This design was run with modified .lib files in place of the original ASAP7 PDK's. Gate delays, capacitances and power were changed (see the excerpt below), so these are not the results of the original ASAP7. The PDK's .lef, .gds and wire RC files are unchanged.

===== src/rtl/bf16_dot_acc.sv =====
// Streaming BF16 dot-product: registered BF16 multiply, then a BF16 accumulate, with one result per vector.
// Optional BF16_DOT_NAN_STICKY_EN: any NaN product/sum forces the result to 16'h7FC0 and raises out_nan.

// BF16 multiply, round-to-nearest-even; subnormal inputs/results flush to signed zero.
module bf16_mul (
    input  logic [15:0] a,
    input  logic [15:0] b,
    output logic [15:0] y
);
    logic              sgn, a_nan, b_nan, a_inf, b_inf, a_zero, b_zero, grd, stk;
    logic [15:0]       prod;
    logic [6:0]        mant;
    logic [7:0]        mant_r;
    logic signed [9:0] exp_s;

    always_comb begin
        sgn    = a[15] ^ b[15];
        a_nan  = (&a[14:7]) & (|a[6:0]);
        b_nan  = (&b[14:7]) & (|b[6:0]);
        a_inf  = (&a[14:7]) & ~(|a[6:0]);
        b_inf  = (&b[14:7]) & ~(|b[6:0]);
        a_zero = ~(|a[14:7]);
        b_zero = ~(|b[14:7]);
        prod   = {8'b0, 1'b1, a[6:0]} * {8'b0, 1'b1, b[6:0]};
        exp_s  = $signed({2'b0, a[14:7]}) + $signed({2'b0, b[14:7]}) - 10'sd127;
        if (prod[15]) begin
            mant  = prod[14:8];
            grd   = prod[7];
            stk   = |prod[6:0];
            exp_s = exp_s + 10'sd1;
        end else begin
            mant  = prod[13:7];
            grd   = prod[6];
            stk   = |prod[5:0];
        end
        mant_r = {1'b0, mant} + {7'b0, grd & (stk | mant[0])};
        exp_s  = exp_s + (mant_r[7] ? 10'sd1 : 10'sd0);

        if (a_nan | b_nan | (a_inf & b_zero) | (b_inf & a_zero)) y = 16'h7FC0;
        else if (a_inf | b_inf)                                  y = {sgn, 8'hFF, 7'h0};
        else if (a_zero | b_zero)                                y = {sgn, 15'h0};
        else if (exp_s >= 10'sd255)                              y = {sgn, 8'hFF, 7'h0};
        else if (exp_s <= 10'sd0)                                y = {sgn, 15'h0};
        else                                                     y = {sgn, exp_s[7:0], mant_r[6:0]};
    end
endmodule

// BF16 add, round-to-nearest-even with guard/round/sticky; subnormals flush to zero, exact cancel gives +0.
module bf16_add (
    input  logic [15:0] a,
    input  logic [15:0] b,
    output logic [15:0] y
);
    logic              a_nan, b_nan, a_inf, b_inf, a_zero, b_zero, sub, stk;
    logic [15:0]       big;
    logic [14:0]       sml;
    logic [7:0]        d, mant_r;
    logic [31:0]       sh;
    logic [10:0]       bm, sm, n;
    logic [11:0]       sum;
    logic [3:0]        lz;
    logic signed [9:0] e;

    function automatic logic [3:0] lzc11(input logic [10:0] v);
        lzc11 = 4'd11;
        for (int i = 0; i < 11; i++)
            if (v[i]) lzc11 = 4'(10 - i);
    endfunction

    always_comb begin
        a_nan  = (&a[14:7]) & (|a[6:0]);
        b_nan  = (&b[14:7]) & (|b[6:0]);
        a_inf  = (&a[14:7]) & ~(|a[6:0]);
        b_inf  = (&b[14:7]) & ~(|b[6:0]);
        a_zero = ~(|a[14:7]);
        b_zero = ~(|b[14:7]);
        sub    = a[15] ^ b[15];
        if (b[14:0] > a[14:0]) begin
            big = b;
            sml = a[14:0];
        end else begin
            big = a;
            sml = b[14:0];
        end
        // Align the smaller operand; everything shifted out folds into the sticky bit.
        d   = big[14:7] - sml[14:7];
        sh  = {1'b1, sml[6:0], 24'b0} >> d;
        stk = (d > 8'd31) ? 1'b1 : |sh[21:0];
        bm  = {1'b1, big[6:0], 3'b0};
        sm  = {sh[31:22], stk};
        sum = sub ? ({1'b0, bm} - {1'b0, sm}) : ({1'b0, bm} + {1'b0, sm});
        e   = $signed({2'b0, big[14:7]});
        lz  = 4'd0;
        if (!sub && sum[11]) begin
            n = {sum[11:2], sum[1] | sum[0]};
            e = e + 10'sd1;
        end else begin
            lz = lzc11(sum[10:0]);
            n  = sum[10:0] << lz;
            e  = e - $signed({6'b0, lz});
        end
        mant_r = {1'b0, n[9:3]} + {7'b0, n[2] & (n[1] | n[0] | n[3])};
        e      = e + (mant_r[7] ? 10'sd1 : 10'sd0);

        if (a_nan | b_nan | (a_inf & b_inf & sub)) y = 16'h7FC0;
        else if (a_inf)                            y = a;
        else if (b_inf)                            y = b;
        else if (a_zero & b_zero)                  y = {a[15] & b[15], 15'h0};
        else if (a_zero)                           y = b;
        else if (b_zero)                           y = a;
        else if (!n[10])                           y = 16'h0000;
        else if (e >= 10'sd255)                    y = {big[15], 8'hFF, 7'h0};
        else if (e <= 10'sd0)                      y = {big[15], 15'h0};
        else                                       y = {big[15], e[7:0], mant_r[6:0]};
    end
endmodule

module bf16_dot_acc #(
    parameter int LEN_W = 8
) (
    input  logic             clk,
    input  logic             rst_n,
    input  logic             in_valid,
    output logic             in_ready,
    input  logic [15:0]      in_a,
    input  logic [15:0]      in_b,
    input  logic             in_last,
    output logic             out_valid,
    input  logic             out_ready,
    output logic [15:0]      out_data,
    output logic [LEN_W-1:0] out_cnt,
    output logic             out_nan
);
    typedef enum logic {ACC, DONE} state_t;

    typedef struct packed {
        logic        last;
        logic [15:0] val;
    } prod_t;

    state_t            state;
    prod_t             p_reg;
    logic              p_valid, first, accept;
    logic [15:0]       acc, acc_next, mul_y, add_y;
    logic [LEN_W-1:0]  cnt, cnt_next;

    bf16_mul u_mul (.a(in_a), .b(in_b),      .y(mul_y));
    bf16_add u_add (.a(acc),  .b(p_reg.val), .y(add_y));

    // Holding off the next pair while the last product drains keeps vectors from merging.
    assign in_ready = rst_n & (state == ACC) & ~(p_valid & p_reg.last);
    assign accept   = in_valid & in_ready;
    assign acc_next = first ? p_reg.val : add_y;
    assign cnt_next = first ? LEN_W'(1) : ((&cnt) ? cnt : cnt + LEN_W'(1));

`ifdef BF16_DOT_NAN_STICKY_EN
    logic nan_sticky;

    function automatic logic is_nan(input logic [15:0] v);
        return (&v[14:7]) & (|v[6:0]);
    endfunction

    always_ff @(posedge clk) begin
        if (!rst_n)
            nan_sticky <= 1'b0;
        else if (state == DONE && out_ready)
            nan_sticky <= 1'b0;
        else if (state == ACC && p_valid)
            nan_sticky <= nan_sticky | is_nan(p_reg.val) | is_nan(acc_next);
    end

    assign out_data = nan_sticky ? 16'h7FC0 : acc;
    assign out_nan  = nan_sticky;
`else
    assign out_data = acc;
    assign out_nan  = 1'b0;
`endif

    assign out_valid = (state == DONE);
    assign out_cnt   = cnt;

    always_ff @(posedge clk) begin
        if (!rst_n) begin
            state   <= ACC;
            p_valid <= 1'b0;
            p_reg   <= '0;
            first   <= 1'b1;
            acc     <= '0;
            cnt     <= '0;
        end else begin
            p_valid <= accept;
            if (accept) begin
                p_reg.val  <= mul_y;
                p_reg.last <= in_last;
            end
            case (state)
                ACC: if (p_valid) begin
                    acc   <= acc_next;
                    cnt   <= cnt_next;
                    first <= p_reg.last;
                    if (p_reg.last) state <= DONE;
                end
                DONE: if (out_ready) begin
                    state <= ACC;
                    cnt   <= '0;
                end
                default: state <= ACC;
            endcase
        end
    end
endmodule


===== config.mk =====
export PLATFORM = asap7
export DESIGN_NAME = bf16_dot_acc
export DESIGN_NICKNAME = d
export VERILOG_FILES = /design/src/rtl/bf16_dot_acc.sv
export SDC_FILE = /design/constraint.sdc
export NUM_CORES = 1
export LEC_CHECK = 0
export ABC_AREA = 1
export ABC_CLOCK_PERIOD_IN_PS = 990
export BUFFER_PORTS_ARGS = -buffer_cell BUFx2_ASAP7_75t_R
export CELL_PAD_IN_SITES_DETAIL_PLACEMENT = 1
export CELL_PAD_IN_SITES_GLOBAL_PLACEMENT = 1
export CORE_MARGIN = 1
export CORE_UTILIZATION = 49
export CORNER = TC
export DETAILED_ROUTE_END_ITERATION = 6
export GPL_TIMING_DRIVEN = 0
export PLACE_DENSITY_LB_ADDON = 0.1
export SYNTH_ARGS = -nofsm -noshare
export SYNTH_HDL_FRONTEND = slang
export SYNTH_HIERARCHICAL = 1
export SYNTH_MINIMUM_KEEP_SIZE = 0
export SYNTH_SLANG_ARGS = --single-unit
export TC_NLDM_LIB_FILES = /design/modified/asap7sc7p5t_AO_RVT_TT_nldm_211120.lib /design/modified/asap7sc7p5t_INVBUF_RVT_TT_nldm_220122.lib /design/modified/asap7sc7p5t_OA_RVT_TT_nldm_211120.lib /design/modified/asap7sc7p5t_SIMPLE_RVT_TT_nldm_211120.lib /design/modified/asap7sc7p5t_SEQ_RVT_TT_nldm_220123.lib

===== constraint.sdc =====
# times in ps, capacitances in fF
create_clock -name clk -period 990 [get_ports clk]
set_input_delay 297 -clock clk [delete_from_list [all_inputs] [get_ports clk]]
set_output_delay 297 -clock clk [all_outputs]
set_load 5 [all_outputs]

===== asap7_excerpts/config.mk =====
# From asap7/config.mk (excerpt)
# The design's config.mk overrides what is set with ?=.
export DONT_USE_CELLS          = *x1p*_ASAP7* *xp*_ASAP7*
export DONT_USE_CELLS          += SDF* ICG*
export PLACE_DENSITY ?= 0.60
export MIN_ROUTING_LAYER       ?= M2
export MIN_CLK_ROUTING_LAYER   ?= M4
export MAX_ROUTING_LAYER       ?= M7

===== asap7_excerpts/tech.lef =====
# From asap7/lef/asap7_tech_1x_201209.lef (excerpt)
LAYER M1
  TYPE ROUTING ;
  DIRECTION VERTICAL ;
  PITCH 0.036 ;
  WIDTH 0.018 ;
END M1
LAYER M2
  TYPE ROUTING ;
  DIRECTION HORIZONTAL ;
  WIDTH 0.018 ;
  PITCH 0.045 0.036 ;
END M2
LAYER M3
  TYPE ROUTING ;
  DIRECTION VERTICAL ;
  PITCH 0.036 ;
  WIDTH 0.018 ;
END M3
LAYER M4
  TYPE ROUTING ;
  DIRECTION HORIZONTAL ;
  PITCH 0.048 ;
  WIDTH 0.024 ;
END M4
LAYER M5
  TYPE ROUTING ;
  DIRECTION VERTICAL ;
  PITCH 0.048 ;
  WIDTH 0.024 ;
END M5
LAYER M6
  TYPE ROUTING ;
  DIRECTION HORIZONTAL ;
  PITCH 0.064 ;
  WIDTH 0.032 ;
END M6
LAYER M7
  TYPE ROUTING ;
  DIRECTION VERTICAL ;
  PITCH 0.064 ;
  WIDTH 0.032 ;
  TYPE ROUTING ;
  DIRECTION VERTICAL ;
END M7
# From asap7/lef/asap7sc7p5t_28_R_1x_220121a.lef (excerpt)
SITE asap7sc7p5t
  CLASS CORE ;
  SIZE 0.054 BY 0.270 ;
END asap7sc7p5t

===== asap7_excerpts/setRC.tcl =====
# From asap7/setRC.tcl (excerpt)
# Resistance in kohm and capacitance in fF, per um of wire. Final timing uses extracted values instead.
set_layer_rc -layer M2 -resistance 4.62311E-02 -capacitance 1.84542E-01
set_layer_rc -layer M3 -resistance 3.63251E-02 -capacitance 1.53955E-01
set_layer_rc -layer M4 -resistance 2.03083E-02 -capacitance 1.89434E-01
set_layer_rc -layer M5 -resistance 1.93005E-02 -capacitance 1.71593E-01
set_layer_rc -layer M6 -resistance 1.18619E-02 -capacitance 1.76146E-01
set_layer_rc -layer M7 -resistance 1.25311E-02 -capacitance 1.47030E-01
set_wire_rc -signal -resistance 3.23151E-02 -capacitance 1.73323E-01
set_wire_rc -clock -resistance 5.13971E-02 -capacitance 1.44549E-01

===== asap7_excerpts/modified/cells.lib =====
/* modified .lib (not the original values) */
/* Excerpt of the modified library that the flow read. Cells: for some kinds of gate, the type with
   the most total area after synthesis (run 1). Some cells of the worst setup path after layout (run
   1) are included. Some of that path's arcs have their delay table, with only the index points near
   the path's slews and loads. Where several tables fit an arc's edges, the slowest sets its delay;
   tables that set no delay on this path are left out. Further tables are examples, with their first
   few index points only. All files have the units and conditions of the first. Other cells,
   attributes and tables are omitted. */
/* /design/modified/asap7sc7p5t_AO_RVT_TT_nldm_211120.lib (modified) */
library (asap7sc7p5t_AO_RVT_TT_nldm_211120) {
  delay_model : table_lookup;
  capacitive_load_unit (1,ff);
  leakage_power_unit : "1pW";
  time_unit : "1ps";
  voltage_unit : "1V";
  nom_voltage : 0.7;
  lu_table_template (delay_template_7x7_x1) {
    variable_1 : input_net_transition;
    variable_2 : total_output_net_capacitance;
  }
  cell (AO21x1_ASAP7_75t_R) {
    area : 0.08748;
    pin (Y) {
      direction : output;
      function : "(A1 * A2) + (B)";
      timing () {
        related_pin : "B";
        timing_sense : positive_unate;
        timing_type : combinational;
        when : "(!A1 * A2)";
        cell_fall (delay_template_7x7_x1) {
          index_1 ("10, 20, 40");
          index_2 ("0.72, 1.44");
          values ( \
            "14.9997, 17.0747", \
            "16.7398, 18.801", \
            "19.6804, 21.8111" \
          );
        }
      }
    }
    pin (A1) {
      direction : input;
      capacitance : 0.600507;
    }
    pin (A2) {
      direction : input;
      capacitance : 0.615622;
    }
    pin (B) {
      direction : input;
      capacitance : 0.616396;
    }
  }
  cell (AOI21x1_ASAP7_75t_R) {
    area : 0.11664;
    leakage_power () {
      value : 139.655;
    }
    pin (Y) {
      direction : output;
      function : "(!A1 * !B) + (!A2 * !B)";
    }
    pin (A1) {
      direction : input;
      capacitance : 1.20152;
    }
    pin (A2) {
      direction : input;
      capacitance : 1.04035;
    }
    pin (B) {
      direction : input;
      capacitance : 1.22512;
    }
  }
}
/* /design/modified/asap7sc7p5t_INVBUF_RVT_TT_nldm_220122.lib (modified) */
library (asap7sc7p5t_INVBUF_RVT_TT_nldm_211120) {
  lu_table_template (delay_template_7x7_x1) {
    variable_1 : input_net_transition;
    variable_2 : total_output_net_capacitance;
  }
  cell (BUFx12f_ASAP7_75t_R) {
    area : 0.26244;
    leakage_power () {
      value : 581.167;
    }
    pin (Y) {
      direction : output;
      function : "A";
    }
    pin (A) {
      direction : input;
      capacitance : 2.01488;
    }
  }
  cell (BUFx2_ASAP7_75t_R) {
    area : 0.0729;
    pin (Y) {
      direction : output;
      function : "A";
      timing () {
        related_pin : "A";
        timing_sense : positive_unate;
        timing_type : combinational;
        cell_fall (delay_template_7x7_x1) {
          index_1 ("5, 10");
          index_2 ("2.88, 5.76");
          values ( \
            "15.0624, 18.7463", \
            "16.2573, 19.9417" \
          );
        }
      }
    }
    pin (A) {
      direction : input;
      capacitance : 0.45948;
    }
  }
  cell (INVx1_ASAP7_75t_R) {
    area : 0.04374;
    leakage_power () {
      value : 67.5296;
    }
    pin (Y) {
      direction : output;
      function : "!A";
    }
    pin (A) {
      direction : input;
      capacitance : 0.471145;
    }
  }
  cell (INVx2_ASAP7_75t_R) {
    area : 0.05832;
    pin (Y) {
      direction : output;
      function : "!A";
      timing () {
        related_pin : "A";
        timing_sense : negative_unate;
        timing_type : combinational;
        cell_rise (delay_template_7x7_x1) {
          index_1 ("10, 20");
          index_2 ("1.44, 2.88");
          values ( \
            "6.62348, 8.94992", \
            "8.85656, 11.8554" \
          );
        }
      }
    }
    pin (A) {
      direction : input;
      capacitance : 0.906536;
    }
  }
}
/* /design/modified/asap7sc7p5t_OA_RVT_TT_nldm_211120.lib (modified) */
library (asap7sc7p5t_OA_RVT_TT_nldm_211120) {
  lu_table_template (delay_template_7x7_x1) {
    variable_1 : input_net_transition;
    variable_2 : total_output_net_capacitance;
  }
  power_lut_template (power_template_7x7_x1) {
    variable_1 : input_transition_time;
    variable_2 : total_output_net_capacitance;
  }
  cell (OAI21x1_ASAP7_75t_R) {
    area : 0.11664;
    leakage_power () {
      value : 113.469;
    }
    pin (Y) {
      direction : output;
      function : "(!A1 * !A2) + (!B)";
      timing () {
        related_pin : "B";
        timing_sense : negative_unate;
        timing_type : combinational;
        when : "(!A1 * A2)";
        cell_fall (delay_template_7x7_x1) {
          index_1 ("10, 20, 40, 80");
          index_2 ("0.72, 1.44");
          values ( \
            "5.59478, 6.77302", \
            "7.07826, 8.55359", \
            "9.10774, 11.0828", \
            "11.7724, 14.4439" \
          );
        }
      }
      internal_power () {
        related_pin : "B";
        when : "(!A1 * A2)";
        rise_power (power_template_7x7_x1) {
          index_1 ("5, 10, 20");
          index_2 ("0.72, 1.44");
          values ( \
            "0.513424, 0.518939", \
            "0.498469, 0.508456", \
            "0.49197, 0.494889" \
          );
        }
      }
    }
    pin (A1) {
      direction : input;
      capacitance : 1.12352;
    }
    pin (A2) {
      direction : input;
      capacitance : 0.962022;
    }
    pin (B) {
      direction : input;
      capacitance : 1.2632;
    }
  }
}
/* /design/modified/asap7sc7p5t_SIMPLE_RVT_TT_nldm_211120.lib (modified) */
library (asap7sc7p5t_SIMPLE_RVT_TT_nldm_211120) {
  lu_table_template (delay_template_7x7_x1) {
    variable_1 : input_net_transition;
    variable_2 : total_output_net_capacitance;
  }
  power_lut_template (power_template_7x7_x1) {
    variable_1 : input_transition_time;
    variable_2 : total_output_net_capacitance;
  }
  cell (AND2x2_ASAP7_75t_R) {
    area : 0.08748;
    leakage_power () {
      value : 158.773;
    }
    pin (Y) {
      direction : output;
      function : "(A * B)";
    }
    pin (A) {
      direction : input;
      capacitance : 0.405994;
    }
    pin (B) {
      direction : input;
      capacitance : 0.44211;
    }
  }
  cell (AND4x1_ASAP7_75t_R) {
    area : 0.10206;
    pin (Y) {
      direction : output;
      function : "(A * B * C * D)";
      timing () {
        related_pin : "C";
        timing_sense : positive_unate;
        timing_type : combinational;
        cell_rise (delay_template_7x7_x1) {
          index_1 ("10, 20");
          index_2 ("0.72, 1.44, 2.88, 5.76");
          values ( \
            "27.7371, 31.5543, 37.977, 49.2844", \
            "29.4151, 33.2299, 39.6464, 50.9447" \
          );
        }
      }
    }
    pin (A) {
      direction : input;
      capacitance : 0.499481;
    }
    pin (B) {
      direction : input;
      capacitance : 0.464118;
    }
    pin (C) {
      direction : input;
      capacitance : 0.461415;
    }
    pin (D) {
      direction : input;
      capacitance : 0.476934;
    }
  }
  cell (FAx1_ASAP7_75t_R) {
    area : 0.20412;
    leakage_power () {
      value : 207.945;
    }
    pin (CON) {
      direction : output;
      function : "(!A * !B) + (!A * !CI) + (!B * !CI)";
      timing () {
        related_pin : "CI";
        timing_sense : negative_unate;
        timing_type : combinational;
        when : "(!A * B)";
        cell_rise (delay_template_7x7_x1) {
          index_1 ("5, 10, 20");
          index_2 ("2.88, 5.76");
          values ( \
            "18.9633, 30.9537", \
            "19.7733, 31.8762", \
            "21.4108, 33.4923" \
          );
        }
      }
    }
    pin (SN) {
      direction : output;
      function : "(A * B * !CI) + (A * !B * CI) + (!A * B * CI) + (!A * !B * !CI)";
    }
    pin (A) {
      direction : input;
      capacitance : 1.57119;
    }
    pin (B) {
      direction : input;
      capacitance : 1.71717;
    }
    pin (CI) {
      direction : input;
      capacitance : 1.28524;
    }
  }
  cell (NAND2x1_ASAP7_75t_R) {
    area : 0.08748;
    leakage_power () {
      value : 91.2355;
    }
    pin (Y) {
      direction : output;
      function : "(!A) + (!B)";
      timing () {
        related_pin : "A";
        timing_sense : negative_unate;
        timing_type : combinational;
        cell_rise (delay_template_7x7_x1) {
          index_1 ("5, 10");
          index_2 ("0.72, 1.44");
          values ( \
            "6.4338, 8.27161", \
            "7.49735, 9.39548" \
          );
        }
      }
      internal_power () {
        related_pin : "B";
        rise_power (power_template_7x7_x1) {
          index_1 ("5, 10");
          index_2 ("0.72, 1.44, 2.88");
          values ( \
            "0.219101, 0.227817, 0.234876", \
            "0.210482, 0.21731, 0.225209" \
          );
        }
      }
    }
    pin (A) {
      direction : input;
      capacitance : 1.04959;
    }
    pin (B) {
      direction : input;
      capacitance : 1.04975;
    }
  }
  cell (NOR2x1_ASAP7_75t_R) {
    area : 0.08748;
    leakage_power () {
      value : 67.2915;
    }
    pin (Y) {
      direction : output;
      function : "(!A * !B)";
      timing () {
        related_pin : "A";
        timing_sense : negative_unate;
        timing_type : combinational;
        cell_fall (delay_template_7x7_x1) {
          index_1 ("40, 80, 160");
          index_2 ("0.72, 1.44, 2.88");
          values ( \
            "11.5899, 14.0735, 17.9616", \
            "15.6713, 18.8214, 24.191", \
            "21.1809, 25.503, 32.8092" \
          );
        }
      }
      internal_power () {
        related_pin : "B";
        rise_power (power_template_7x7_x1) {
          index_1 ("5, 10");
          index_2 ("0.72, 1.44");
          values ( \
            "0.472128, 0.481381", \
            "0.457159, 0.471397" \
          );
        }
      }
    }
    pin (A) {
      direction : input;
      capacitance : 0.901224;
    }
    pin (B) {
      direction : input;
      capacitance : 0.915462;
    }
  }
  cell (OR3x1_ASAP7_75t_R) {
    area : 0.08748;
    leakage_power () {
      value : 72.1141;
    }
    pin (Y) {
      direction : output;
      function : "(A) + (B) + (C)";
      timing () {
        related_pin : "A";
        timing_sense : positive_unate;
        timing_type : combinational;
        cell_rise (delay_template_7x7_x1) {
          index_1 ("5, 10");
          index_2 ("0.72, 1.44, 2.88");
          values ( \
            "11.309, 13.9102, 18.8536", \
            "12.7333, 15.3297, 20.2808" \
          );
        }
      }
    }
    pin (A) {
      direction : input;
      capacitance : 0.68615;
    }
    pin (B) {
      direction : input;
      capacitance : 0.641552;
    }
    pin (C) {
      direction : input;
      capacitance : 0.641884;
    }
  }
  cell (TIELOx1_ASAP7_75t_R) {
    area : 0.04374;
    leakage_power () {
      value : 1.70526;
    }
    pin (L) {
      direction : output;
      function : "0";
    }
  }
  cell (XOR2x2_ASAP7_75t_R) {
    area : 0.16038;
    leakage_power () {
      value : 184.257;
    }
    pin (Y) {
      direction : output;
      function : "(A * !B) + (!A * B)";
      timing () {
        related_pin : "A";
        timing_sense : negative_unate;
        timing_type : combinational;
        when : "B";
        cell_rise (delay_template_7x7_x1) {
          index_1 ("10, 20");
          index_2 ("1.44, 2.88");
          values ( \
            "26.0245, 28.9543", \
            "28.5317, 31.4302" \
          );
        }
      }
    }
    pin (A) {
      direction : input;
      capacitance : 1.05896;
    }
    pin (B) {
      direction : input;
      capacitance : 1.11784;
    }
  }
}
/* /design/modified/asap7sc7p5t_SEQ_RVT_TT_nldm_220123.lib (modified) */
library (asap7sc7p5t_SEQ_RVT_TT_nldm_220123) {
  lu_table_template (delay_template_7x7) {
    variable_1 : input_net_transition;
    variable_2 : total_output_net_capacitance;
  }
  cell (DFFHQNx1_ASAP7_75t_R) {
    area : 0.2916;
    leakage_power () {
      value : 190.682;
    }
    pin (QN) {
      direction : output;
      function : "IQN";
      timing () {
        related_pin : "CLK";
        timing_sense : non_unate;
        timing_type : rising_edge;
        cell_rise (delay_template_7x7) {
          index_1 ("5, 10");
          index_2 ("0.72, 1.44");
          values ( \
            "36.5708, 40.3716", \
            "37.9168, 41.722" \
          );
        }
      }
    }
    pin (CLK) {
      direction : input;
      capacitance : 0.379789;
    }
    pin (D) {
      direction : input;
      capacitance : 0.447058;
    }
    ff (IQN,IQNN) {
      clocked_on : "CLK";
      next_state : "!D";
    }
  }
}

# results with the modified .lib
Cells and area after synthesis (run 1), for the excerpt's cell types:

Cells by type
* OAI21x1: number 222, area 25.894 sq um
* NOR2x1: number 261, area 22.832 sq um
* NAND2x1: number 203, area 17.758 sq um
* DFFHQNx1: number 44, area 12.830 sq um
* INVx1: number 285, area 12.466 sq um
* XOR2x2: number 72, area 11.547 sq um
* AOI21x1: number 86, area 10.031 sq um
* FAx1: number 40, area 8.165 sq um
* AO21x1: number 74, area 6.474 sq um
* AND2x2: number 44, area 3.849 sq um
* BUFx12f: number 10, area 2.624 sq um
* BUFx2: number 30, area 2.187 sq um
* INVx2: number 35, area 2.041 sq um
* OR3x1: number 12, area 1.050 sq um
* AND4x1: number 10, area 1.021 sq um
* TIELOx1: number 1, area 0.044 sq um
* types not in the excerpt (33): number 349, area 45.635 sq um
* total: number 1778, area 186.449 sq um

Worst setup path after layout (run 1), arc by arc:

Extracted parasitics: loads include the wires, and delays are computed at the effective capacitance, not at the whole load.

* path type: input to register
* input arrival: 297.0 ps

Arc by arc
* BUFx2: pins A -> Y, edge in and out fall -> fall, wire delay to the input 0.0 ps, input transition 0.1 ps, output load 3.40 fF, cell delay 14.4 ps
* INVx1: pins A -> Y, edge in and out fall -> rise, wire delay to the input 0.4 ps, input transition 11.8 ps, output load 8.48 fF, cell delay 31.4 ps
* NOR2x1: pins A -> Y, edge in and out rise -> fall, wire delay to the input 0.6 ps, input transition 64.7 ps, output load 1.30 fF, cell delay 16.4 ps
* AO21x1: pins B -> Y, edge in and out fall -> fall, wire delay to the input 0.1 ps, input transition 16.5 ps, output load 1.38 fF, cell delay 17.9 ps
* OA21x2: pins B -> Y, edge in and out fall -> fall, wire delay to the input 0.1 ps, input transition 9.7 ps, output load 1.24 fF, cell delay 10.3 ps
* XOR2x2: pins A -> Y, edge in and out fall -> fall, wire delay to the input 0.1 ps, input transition 6.0 ps, output load 2.43 fF, cell delay 22.0 ps
* XOR2x2: pins A -> Y, edge in and out fall -> rise, wire delay to the input 0.6 ps, input transition 12.3 ps, output load 1.32 fF, cell delay 26.3 ps
* FAx1: pins CI -> SN, edge in and out rise -> fall, wire delay to the input 0.1 ps, input transition 9.3 ps, output load 2.17 fF, cell delay 34.3 ps
* XOR2x2: pins B -> Y, edge in and out fall -> rise, wire delay to the input 0.2 ps, input transition 36.0 ps, output load 1.64 fF, cell delay 33.1 ps
* AND4x1: pins C -> Y, edge in and out rise -> rise, wire delay to the input 0.1 ps, input transition 10.7 ps, output load 1.65 fF, cell delay 32.6 ps
* NOR2x1: pins B -> Y, edge in and out rise -> fall, wire delay to the input 0.1 ps, input transition 21.0 ps, output load 1.38 fF, cell delay 9.4 ps
* FAx1: pins CI -> CON, edge in and out fall -> rise, wire delay to the input 0.1 ps, input transition 9.9 ps, output load 3.73 fF, cell delay 23.1 ps
* (+13 left out)
* NOR2x1: pins B -> Y, edge in and out fall -> rise, wire delay to the input 0.2 ps, input transition 9.5 ps, output load 2.43 fF, cell delay 10.4 ps
* INVx2: pins A -> Y, edge in and out rise -> fall, wire delay to the input 0.3 ps, input transition 17.4 ps, output load 2.42 fF, cell delay 8.8 ps
* NOR3x2: pins B -> Y, edge in and out fall -> rise, wire delay to the input 0.2 ps, input transition 10.1 ps, output load 4.46 fF, cell delay 12.2 ps
* NOR2x2: pins B -> Y, edge in and out rise -> fall, wire delay to the input 0.2 ps, input transition 17.9 ps, output load 5.31 fF, cell delay 11.5 ps
* NAND2x2: pins B -> Y, edge in and out fall -> rise, wire delay to the input 0.8 ps, input transition 16.3 ps, output load 1.71 fF, cell delay 8.0 ps
* NOR2x2: pins A -> Y, edge in and out rise -> fall, wire delay to the input 0.1 ps, input transition 9.5 ps, output load 2.90 fF, cell delay 8.1 ps
* OAI21x1: pins A2 -> Y, edge in and out fall -> rise, wire delay to the input 0.1 ps, input transition 9.8 ps, output load 8.17 fF, cell delay 22.6 ps
* OAI21x1: pins B -> Y, edge in and out rise -> fall, wire delay to the input 1.3 ps, input transition 46.0 ps, output load 0.94 fF, cell delay 10.1 ps
* INVx2: pins A -> Y, edge in and out fall -> rise, wire delay to the input 0.0 ps, input transition 10.8 ps, output load 1.04 fF, cell delay 6.1 ps
* OAI21x1: pins A2 -> Y, edge in and out rise -> fall, wire delay to the input 0.1 ps, input transition 6.1 ps, output load 1.04 fF, cell delay 5.2 ps
* NAND2x1: pins A -> Y, edge in and out fall -> rise, wire delay to the input 0.0 ps, input transition 10.0 ps, output load 1.36 fF, cell delay 9.1 ps
* OAI21x1: pins B -> Y, edge in and out rise -> fall, wire delay to the input 0.1 ps, input transition 11.6 ps, output load 0.50 fF, cell delay 5.4 ps

* arrival: 899.1 ps
* data required time: 1025.5 ps
* setup slack: 126.4 ps

# results with the modified .lib
==> metrics.txt, run 1 <==
status=finished, final reports clean; overall routing resource usage=0.1056; Slew Limit Fails=0; hold endpoint=p_reg[3]$_SDFFE_PN0P_; HP Start=p_reg[3]$_SDFFE_PN0P_; P per Cell Area=between 10,000 and 15,000 mW/mm2; clock network fraction of total power=0.022; Unique masters post-synth=49; worst-margin pin slew=70.25 ps; Critical Path Most Common Cell=OAI21x1; clock latency on the worst-skew pair=~40 ps; post_cts resized=0; Final TNS setup=0 ps; largest stage delay on the critical path=about 34 ps; register area share after synthesis=0.06881; Antenna Nets Post-Route=0; Max Fclk=1158 MHz; WP data required=a little over 1000 ps; CP bufs+invs=6; min-delay worst type=flop to flop; initial core utilization=0.5003; Setup Fix Bufs, Post-CTS=0; max reg flops=17; CP max-delay cell=FAx1; Port Buffer Count=55; Num CTS Buffers=5; syn avg cell area=0.1049 um2; CTS H-tree depth=2; 1st-pass router iterations=4; flop2flop setup slack=~140 ps; Power, Total=2.068 mW; Die Wd=21.51 um; total gr overflow=0; Reg2Reg Depth=between 50 and 60; clk slew on worst S/H paths=16 ps; post-synth top area share=0.1389; crit path DAT=899 ps; Final setup viols=0; Final period util=0.8723; Worst slew margin=0.7805; via/cell ratio=6.846; ranking of synthesized cells by area=OAI21x1 14%, NOR2x1 12%, NAND2x1 9.5%; Clk Tree Root Cell=BUFx4; Int Power=1.066 mW; # rows=71; unrepaired setup endpoints after global routing=false; Ys Warns=34; sequential share of power=0.035; combinational share of power=0.942; WHS Path Cells=3; Yosys reg bits=44; largest net degree at the start of global routing=16; CTS tree=done; per-cell routed wire length=1.987 um; origin of the critical flop-to-flop path=p_reg[10]$_SDFFE_PN0P_; Final Hold Fails=0; core area=372.7 um2; CP startpoint kind=primary input; Post-Syn Nets=1,855; reg-to-reg endpoint=out_data[6]$_SDFFE_PN0P_; Crit. End Element=flop; Vias=13,580; CP top delay family=simple AND/OR/NAND/NOR gates; CTS max path bufs=2; largest area contributor in the netlist=OAI21x1; diode count=0; DP HPWL=3529 um; Crit Path Category=primary input to flop; Post-Synthesis Cells=roughly 1,800; Max-Cap Viols=0; I/O pin count=64; fraction of registers with async set/reset=0; gpl congestion=roughly 0.6; hold_buf cts=0; share of post-route cells with drive strength above 1=0.2710; crit-path max FO=8; Mapped Area=186.4 um2; Top FF cell, synth=DFFHQNx1; Die H=21.51 um; vias in the first global route=13,600; Switching Power=1.001 mW; Area Overhead vs Synth=4.919%; Post-Route WL=3941 um; Die ar.=roughly 460 um2; critical path depth=37; drt drc=0; initial DRC count=approximately 180; final worst path period need=863.6 ps; clk_skew=3.182 ps; number of clock sinks=44; Leak Pwr=143.8 nW; VDD IR max=0.003669 V; first-pass GRT wire length=6520 um; Sw Share=0.4841; nets=1,917
[cell families after synthesis]
kind of cell | count (synthesis) | share of synthesized area
AO/OA/AOI/OAI | 489 | 0.2896
other | 1 | 0.0002346
AND/OR/NAND/NOR | 701 | 0.3835
flip-flops | 44 | 0.06881
adder cells (fa/ha/maj) | 48 | 0.04942
buffers and inverters | 399 | 0.1255
XOR/XNOR | 96 | 0.08289
[power groups by stage]
| stage | sequential (mW) | combinational (mW) | clock, mW |
|---|---|---|---|
| after floorplan | 0.0747 | 1.80 | 0 |
| after global placement | 0.0748 | 1.94 | 0 |
| after detailed placement | 0.0749 | 1.95 | 0 |
| after CTS | 0.0728 | 1.96 | 0.0472 |
| after global routing | 0.0729 | 2.03 | 0.0485 |
| final | 0.0727 | 1.95 | 0.0465 |
[cell usage in the layout (no fill, tap or decap), types with 26 or more instances in the layout]
cell type  synthesis  layout
AOI21x1           86      86
NAND2x1          203     203
DFFHQNx1          44      44
FAx1              40      40
XOR2x2            72      72
INVx1            285     285
NAND3x1           26      26
AND2x2            44      44
NOR2x1           261     261
NOR2x2            40      40
OA21x2            83      83
OAI21x1          222     222
BUFx2             30      85
AO21x1            74      74
INVx2             35      35
[cell usage after synthesis, drive strengths merged, types with 2 or more instances]
library cell / number
OA211: 5
AND4: 10
NOR3: 31
AO22: 2
NAND3: 30
AO221: 2
OR2: 10
AND2: 45
AO32: 3
OR4: 4
NOR2: 301
MAJ: 8
DFFHQN: 44
XOR2: 74
OAI22: 8
OR3: 13
NAND2: 228
OA21: 83
XNOR2: 22
AO21: 77
AOI21: 86
FA: 40
AND5: 11
INV: 333
AND3: 17
BUF: 66
OAI21: 222
[routing by layer]
layer | share of wire | track usage | up-vias | routed length [um]
M1 | - | - | 5641 | -
M2 | 0.40 | 0.2332 | 7595 | 1575
M3 | 0.55 | 0.2469 | 296 | 2163
M4 | 0.041 | 0.01335 | 43 | 160
M5 | 0.011 | 0.009324 | 0 | 42
M6 | 0 | 0 | 0 | 0
M7 | 0 | 0 | - | 0
[worst max-delay path by stage]
stage / to / startpoint
3_3_place_gp: p_reg[12]$_SDFFE_PN0P_ / in_b[3]
2_1_floorplan: p_reg[10]$_SDFFE_PN0P_ / in_a[1]
4_1_cts: p_reg[8]$_SDFFE_PN0P_ / in_b[3]
6_report: p_reg[8]$_SDFFE_PN0P_ / in_b[3]
3_5_place_dp: p_reg[12]$_SDFFE_PN0P_ / in_b[3]
5_1_grt: p_reg[8]$_SDFFE_PN0P_ / in_b[3]
[tightest hold or removal path, delay by kind of cell (launching register included)]
| family | cells | cell delay, ps |
|---|---|---|
| AO/OA/AOI/OAI | 1 | 4 |
| flip-flops | 1 | 37 |
| AND/OR/NAND/NOR | 1 | 7 |
| buffers and inverters | 1 | 9 |
[stage by stage]
stage | worst slack [ps] | hold WS, ps | utilization | cells | area [um2]
3_5_place_dp | 86.20 | 46.10 | 0.5222 | 1975 | 194.6
6_report | 126.4 | 45.64 | 0.5249 | 1983 | 195.6
3_3_place_gp | 91.19 | 45.40 | 0.5222 | 1975 | 194.6
5_1_grt | 99.73 | 48.14 | 0.5249 | 1983 | 195.6
2_1_floorplan | 138.9 | 41.59 | - | 1778 | 186.4
4_1_cts | 128.1 | 46.13 | 0.5249 | 1983 | 195.6
[cell type report]
type,instances,area (um2)
fill,2978,177.0
multi-input combinational,1334,150.2
inverter,333,15.62
sequential,44,12.83
buffer,66,7.786
tap,142,4.141
timing repair buffer,55,4.010
clock buffer,6,0.8311
clock inverter,2,0.1895
tie,1,0.04374
No activity file was read; power rests on OpenSTA's default activity.
==> run 2: changes to the inputs <==
ABC_AREA = not set   (was 1)
CORE_UTILIZATION = 50   (was 49)
# results with the modified .lib
==> metrics.txt, run 2 <==
status=finished, final reports clean; Ys Warns=34 (unchanged); Antenna Nets Post-Route=0 (unchanged); CP max-delay cell=OR5x1; HP Start=out_data[1]$_SDFFE_PN0P_; 1st-pass router iterations=4 (unchanged); CTS H-tree depth=2 (unchanged); combinational family with the most area after synthesis=simple AND/OR/NAND/NOR gates; Die Wd=20.95 um (-2.6%); Int Power=1.176 mW (+10%); most frequent cells in the layout=144 x INVx1, 122 x NAND2x1, 117 x AO21x1; syn avg cell area=0.1139 um2 (+8.6%); crit path DAT=948 ps (+49 ps); VDD IR max=0.003608 V (-1.7%); Final setup viols=0 (unchanged); drt drc=0 (unchanged); combinational share of power=0.944 (+0.002); final worst path period need=920.1 ps (+56.49 ps); register area share after synthesis=0.07146 (+0.002643); core area=352.1 um2 (-5.5%); DRT M2 WL=1640 um (+4.1%); largest stage delay on the critical path=55 ps (+21 ps); first-pass GRT wire length=6985 um (+7.1%); WHS Path Cells=1 (-2); Crit Path Category=flop to flop; min-delay worst type=flop to flop; Compound-Gate Fraction of Synth Area=0.3261 (+0.03646); WP data required=1018 ps (-7 ps); Switching Power=0.7540 mW (-25%); CP top delay family=simple AND/OR/NAND/NOR gates; Die ar.=438.9 um2 (-5.1%); crit-path max FO=10 (+2); vias in the first global route=13,900 (+2.3%); largest net degree at the start of global routing=15 (-1); Unique masters post-synth=57 (+16%); diode count=0 (unchanged); hold endpoint=out_data[1]$_SDFFE_PN0P_; via/cell ratio=8.315 (+21%); M3 WL=2496 um (+15%); Mapped Area=179.6 um2 (-3.7%); fraction of registers with async set/reset=0 (unchanged); post-synthesis xor/xnor area fraction=0.1206 (+0.03769); origin of the critical flop-to-flop path=out_data[13]$_SDFFE_PN0P_; Yosys reg bits=44 (unchanged); Worst slew margin=0.7576 (-0.02291); Max-Cap Viols=0 (unchanged); crit path setup slack, layout=69.90 ps (-56.49 ps); number of clock sinks=44 (unchanged); initial DRC count=353 (+100%); # rows=69 (-2.8%); P per Cell Area=10,260 mW/mm2 (-3.0%); clk slew on worst S/H paths=17 ps (about the same); Post-Route WL=4456 um (+13%); most frequent cell after synthesis=INVx1; I/O pin count=64 (unchanged); gpl congestion=0.6374 (+7.2%); clock network fraction of total power=0.017 (-0.005); overall routing resource usage=0.1205 (+0.01489); Final Hold Fails=0 (unchanged); clk_skew=2.688 ps (-0.4944 ps); hold_buf cts=0 (unchanged); Clk Tree Root Cell=BUFx4; Die H=20.95 um (-2.6%); sequential share of power=0.039 (+0.004); Port Buffer Count=54 (-1.8%); Top FF cell, synth=DFFHQNx1; flop2flop setup slack=70 ps (-73 ps); Area Overhead vs Synth=4.839% (about the same); commonest cells in the netlist=144 x INVx1, 122 x NAND2x1, 117 x AO21x1; CP startpoint kind=flop; clock latency on the worst-skew pair=39 ps (about the same); per-cell routed wire length=2.509 um (+26%); nets=1,714 (-11%); Final period util=0.9294 (+0.05706); pre-CTS setup slack=51.53 ps (-34.67 ps); worst-margin pin slew=77.58 ps (+7.332 ps); Setup Fix Bufs, Post-CTS=0 (unchanged); CTS tree=done; simple-gate portion of the synthesized area=0.3334 (-0.05007); Final TNS setup=0 ps (unchanged); M4 Wirelength=249 um (+56%); Reg2Reg Depth=36 (-36%); Num CTS Buffers=5 (unchanged); unrepaired setup endpoints after global routing=false; reg-to-reg endpoint=out_data[9]$_SDFFE_PN0P_; Max Fclk=1087 MHz (-6.1%); Crit. End Element=flop; post_cts resized=0 (unchanged); DP HPWL=3712 um (+5.2%); largest area contributor in the netlist=XNOR2x2; initial core utilization=0.5099 (+0.009626); post-synthesis adder-cell area fraction=0.06082 (+0.01140); CP bufs+invs=4 (-2); ranking of synthesized cells by area=XNOR2x2 7.5%, DFFHQNx1 7.1%, NAND2x1 5.9%; commonest non-fill, non-tap cell in the layout=INVx1; post-synth top area share=0.07503 (-0.06385); Post-Synthesis Cells=1,576 (-11%); Critical Path Most Common Cell=OA21x2; CTS max path bufs=2 (unchanged); share of post-route cells with drive strength above 1=0.4151 (+0.1441); Post-Syn Nets=1,653 (-11%); Leak Pwr=141.9 nW (-1.4%); Slew Limit Fails=0 (unchanged); total gr overflow=0 (unchanged); Vias=14,770 (+8.8%); max reg flops=17 (unchanged); Sw Share=0.3905 (-0.09358)
run 2: cells by family after synthesis:
logic type / after synthesis
AO/OA/AOI/OAI: 458
AND/OR/NAND/NOR: 631
flip-flops: 44
other: 1
adder cells (fa/ha/maj): 61
XOR/XNOR: 134
buffers and inverters: 247
run 2: layout make-up:
| type | count | area (um2) |
|---|---|---|
| Clock inverter | 3 | 0.2187 |
| Clock buffer | 5 | 0.5103 |
| Fill cell | 2668 | 163.9 |
| Inverter | 146 | 6.430 |
| Timing Repair Buffer | 54 | 3.937 |
| Sequential cell | 44 | 12.83 |
| Buffer | 101 | 9.258 |
| Tap cell | 138 | 4.024 |
| Multi-Input combinational cell | 1284 | 151.0 |
| Tie cell | 1 | 0.04374 |
run 2: metal layers:
layer,vias up,share of wire,track usage
M6,0,0,0
M3,657,0.56,0.2896
M2,8318,0.37,0.2577
M1,5716,-,-
M5,0,0.015,0.01564
M4,76,0.056,0.008668
M7,-,0,0
run 2: worst max path at each step:
stage,from,end,slack (ps),depth (start not counted)
floorplan,in_b[5],p_reg[4]$_SDFFE_PN0P_,93,24
global placement,in_a[1],p_reg[4]$_SDFFE_PN0P_,56,24
detailed placement,in_b[5],p_reg[5]$_SDFFE_PN0P_,52,24
CTS,out_data[13]$_SDFFE_PN0P_,out_data[9]$_SDFFE_PN0P_,78,36
global route,out_data[13]$_SDFFE_PN0P_,out_data[9]$_SDFFE_PN0P_,49,36
finish,out_data[13]$_SDFFE_PN0P_,out_data[9]$_SDFFE_PN0P_,70,36
run 2: per-stage QoR:
stage | power [mW] | hold WS (ps) | util | area [um2] | std cells
6_report | 1.931 | 41.46 | 0.5346 | 188.2 | 1776
5_1_grt | 1.982 | 42.31 | 0.5346 | 188.2 | 1776
4_1_cts | 1.925 | 41.94 | 0.5346 | 188.2 | 1776
3_5_place_dp | 1.886 | 41.29 | 0.5325 | 187.5 | 1768
3_3_place_gp | 1.878 | 41.41 | 0.5325 | 187.5 | 1768
2_1_floorplan | 1.735 | 40.24 | - | 179.6 | 1576
run 2: power by group through the flow:
stage	clock, mW	sequential [mW]	combinational (mW)
2_1_floorplan	0	0.0774	1.66
3_3_place_gp	0	0.0779	1.80
3_5_place_dp	0	0.0780	1.81
4_1_cts	0.0336	0.0761	1.81
5_1_grt	0.0349	0.0764	1.87
6_report	0.0331	0.0760	1.82
==> run 3: changes to the inputs <==
--- a/config.mk
+++ b/config.mk
@@ -6,11 +6,12 @@
 export NUM_CORES = 1
 export LEC_CHECK = 0
-export ABC_CLOCK_PERIOD_IN_PS = 990
+export ABC_CLOCK_PERIOD_IN_PS = 1160
 export BUFFER_PORTS_ARGS = -buffer_cell BUFx2_ASAP7_75t_R
 export CELL_PAD_IN_SITES_DETAIL_PLACEMENT = 1
 export CELL_PAD_IN_SITES_GLOBAL_PLACEMENT = 1
 export CORE_MARGIN = 1
-export CORE_UTILIZATION = 50
+export CORE_UTILIZATION = 54
 export CORNER = TC
+export CTS_CLUSTER_SIZE = 40
 export DETAILED_ROUTE_END_ITERATION = 6
 export GPL_TIMING_DRIVEN = 0
==> constraint.sdc (replaced) <==
# times in ps, capacitances in fF
create_clock -name clk -period 1160 [get_ports clk]
set_input_delay 58 -clock clk [delete_from_list [all_inputs] [get_ports clk]]
set_output_delay 58 -clock clk [all_outputs]
set_load 5 [all_outputs]
# results with the modified .lib
==> metrics.txt, run 3 (same netlist as run 2, synthesis figures left out) <==
initial core utilization=0.5454 (+0.03548); Final Instance Area=188.5 um2 (+0.14%); min-delay worst type=primary input to flop; final worst path period need=905.6 ps (-14.49 ps); Util after Layout=0.5726 (+0.03800); hold_buf cts=0 (unchanged); total gr overflow=0 (unchanged); core area=329.2 um2 (-6.5%); Worst slew margin=0.7353 (-0.02223); Area Overhead vs Synth=4.986%; unrepaired setup endpoints after global routing=false; initial DRC count=328 (-7.1%); Port Buffer Count=54 (unchanged); Setup Fix Bufs, Post-CTS=0 (unchanged); Slew Limit Fails=0 (unchanged); Die ar.=409.4 um2 (-6.7%); P per Cell Area=8795 mW/mm2 (-14%); VDD IR max=0.003720 V (+3.1%); overall routing resource usage=0.1281 (+0.007616); status=finished, final reports clean; Vias=14,920 (+1.0%); Final Hold Fails=0 (unchanged); drt drc=0 (unchanged); placed instance area=187.4 um2 (about the same); FF/Latch Area=12.83 um2 (unchanged); Antenna Nets Post-Route=0 (unchanged); crit path DAT=935 ps (-13 ps); Critical Path Most Common Cell=OR2x2; Final TNS setup=0 ps (unchanged); vias in the first global route=13,980 (+0.57%); filler instances=2,549 (-4.5%); max reg flops=17 (unchanged); Crit Path Category=flop to flop; largest net degree at the start of global routing=15 (unchanged); worst-margin pin slew=84.69 ps (+7.114 ps); Max-Cap Viols=0 (unchanged); post_cts resized=0 (unchanged); Max Fclk=1104 MHz (+1.6%); CTS max path bufs=2 (unchanged); clk slew on worst S/H paths=18 ps (about the same); Final setup viols=0 (unchanged); WP data required=1190 ps (+171 ps); Leak Pwr=142.2 nW (+0.27%); CTS H-tree depth=2 (unchanged); most frequent cells in the layout=144 x INVx1, 122 x NAND2x1, 117 x AO21x1; commonest non-fill, non-tap cell in the layout=INVx1; via/cell ratio=8.419 (+1.3%); Die Wd=20.23 um (-3.4%); clock latency on the worst-skew pair=41 ps (+2 ps); 1st-pass router iterations=6 (+2); CP startpoint kind=flop; Final period util=0.7807 (-0.1487); share of post-route cells with drive strength above 1=0.4151 (unchanged); Crit. End Element=flop; diode count=0 (unchanged); Post-Route WL=4384 um (-1.6%); clk_skew=3.447 ps (+0.7594 ps); # rows=67 (-2.9%); gpl congestion=0.6109 (-4.2%); Die H=20.23 um (-3.4%); Multi-input gate area=151.0 um2 (unchanged); CTS tree=done; crit-path max FO=10 (unchanged); per-cell routed wire length=2.474 um (-1.4%); nets=1,714 (unchanged); I/O pin count=64 (unchanged); Num CTS Buffers=5 (unchanged); CP max-delay cell=OR5x1; Clk Tree Root Cell=BUFx4; number of clock sinks=44 (unchanged); first-pass GRT wire length=6978 um (-0.10%); largest stage delay on the critical path=54 ps (about the same); DP HPWL=3688 um (-0.64%)
run 3: cell types whose count changed in the layout (fill, tap and decap cells not counted), sizes merged:
cell	delta
BUF	+2
INV	-2
run 3: per-stage QoR:
stage	hold WS, ps	setup WS [ps]	instances	total power, mW
2_1_floorplan	40.24	315.1	1576	1.480
3_3_place_gp	41.34	259.5	1764	1.596
3_5_place_dp	41.51	259.5	1764	1.603
4_1_cts	30.44	259.5	1772	1.651
5_1_grt	29.64	222.6	1772	1.704
6_report	31.20	254.4	1772	1.658
run 3: cell type report:
class,count,area share
multi-input combinational,1284,0.8010
sequential,44,0.06806
buffer,101,0.04911
inverter,146,0.03411
timing repair buffer,54,0.02088
tap,134,0.02073
clock buffer,7,0.005492
clock inverter,1,0.0003867
tie,1,0.0002320
run 3: where the power goes:
group	leakage [nW]	switching [mW]	internal [mW]
clock network	1.11	0.0138	0.0302
logic	133	0.622	0.927
registers	8.16	0.00339	0.0614
total	142	0.639	1.02
run 3: path summary, 6_finish.rpt:
path                                           startpoint                       end  slack, ps  cells after the start
worst min register to register   out_data[1]$_SDFFE_PN0P_  out_data[1]$_SDFFE_PN0P_         41                      1
worst min-delay path                              in_last    p_reg[16]$_SDFFE_PN0P_         31                      2
worst max-delay path            out_data[13]$_SDFFE_PN0P_  out_data[6]$_SDFFE_PN0P_        254                     35
worst max register to register  out_data[13]$_SDFFE_PN0P_  out_data[6]$_SDFFE_PN0P_        254                     35
run 3: critical path, delay by kind of cell, from the launching register on:
family,cells,cell delay (ps)
adder cells (fa/ha/maj),2,45
AND/OR/NAND/NOR,15,438
AO/OA/AOI/OAI,12,224
flip-flops,1,43
XOR/XNOR,2,47
buffers and inverters,4,83
run 3: per-layer routing:
layer  wire length (um)  track usage
M7                    0            0
M5                   58      0.01223
M4                  280      0.01124
M2                 1650       0.2891
M6                    0            0
M3                 2394       0.2967
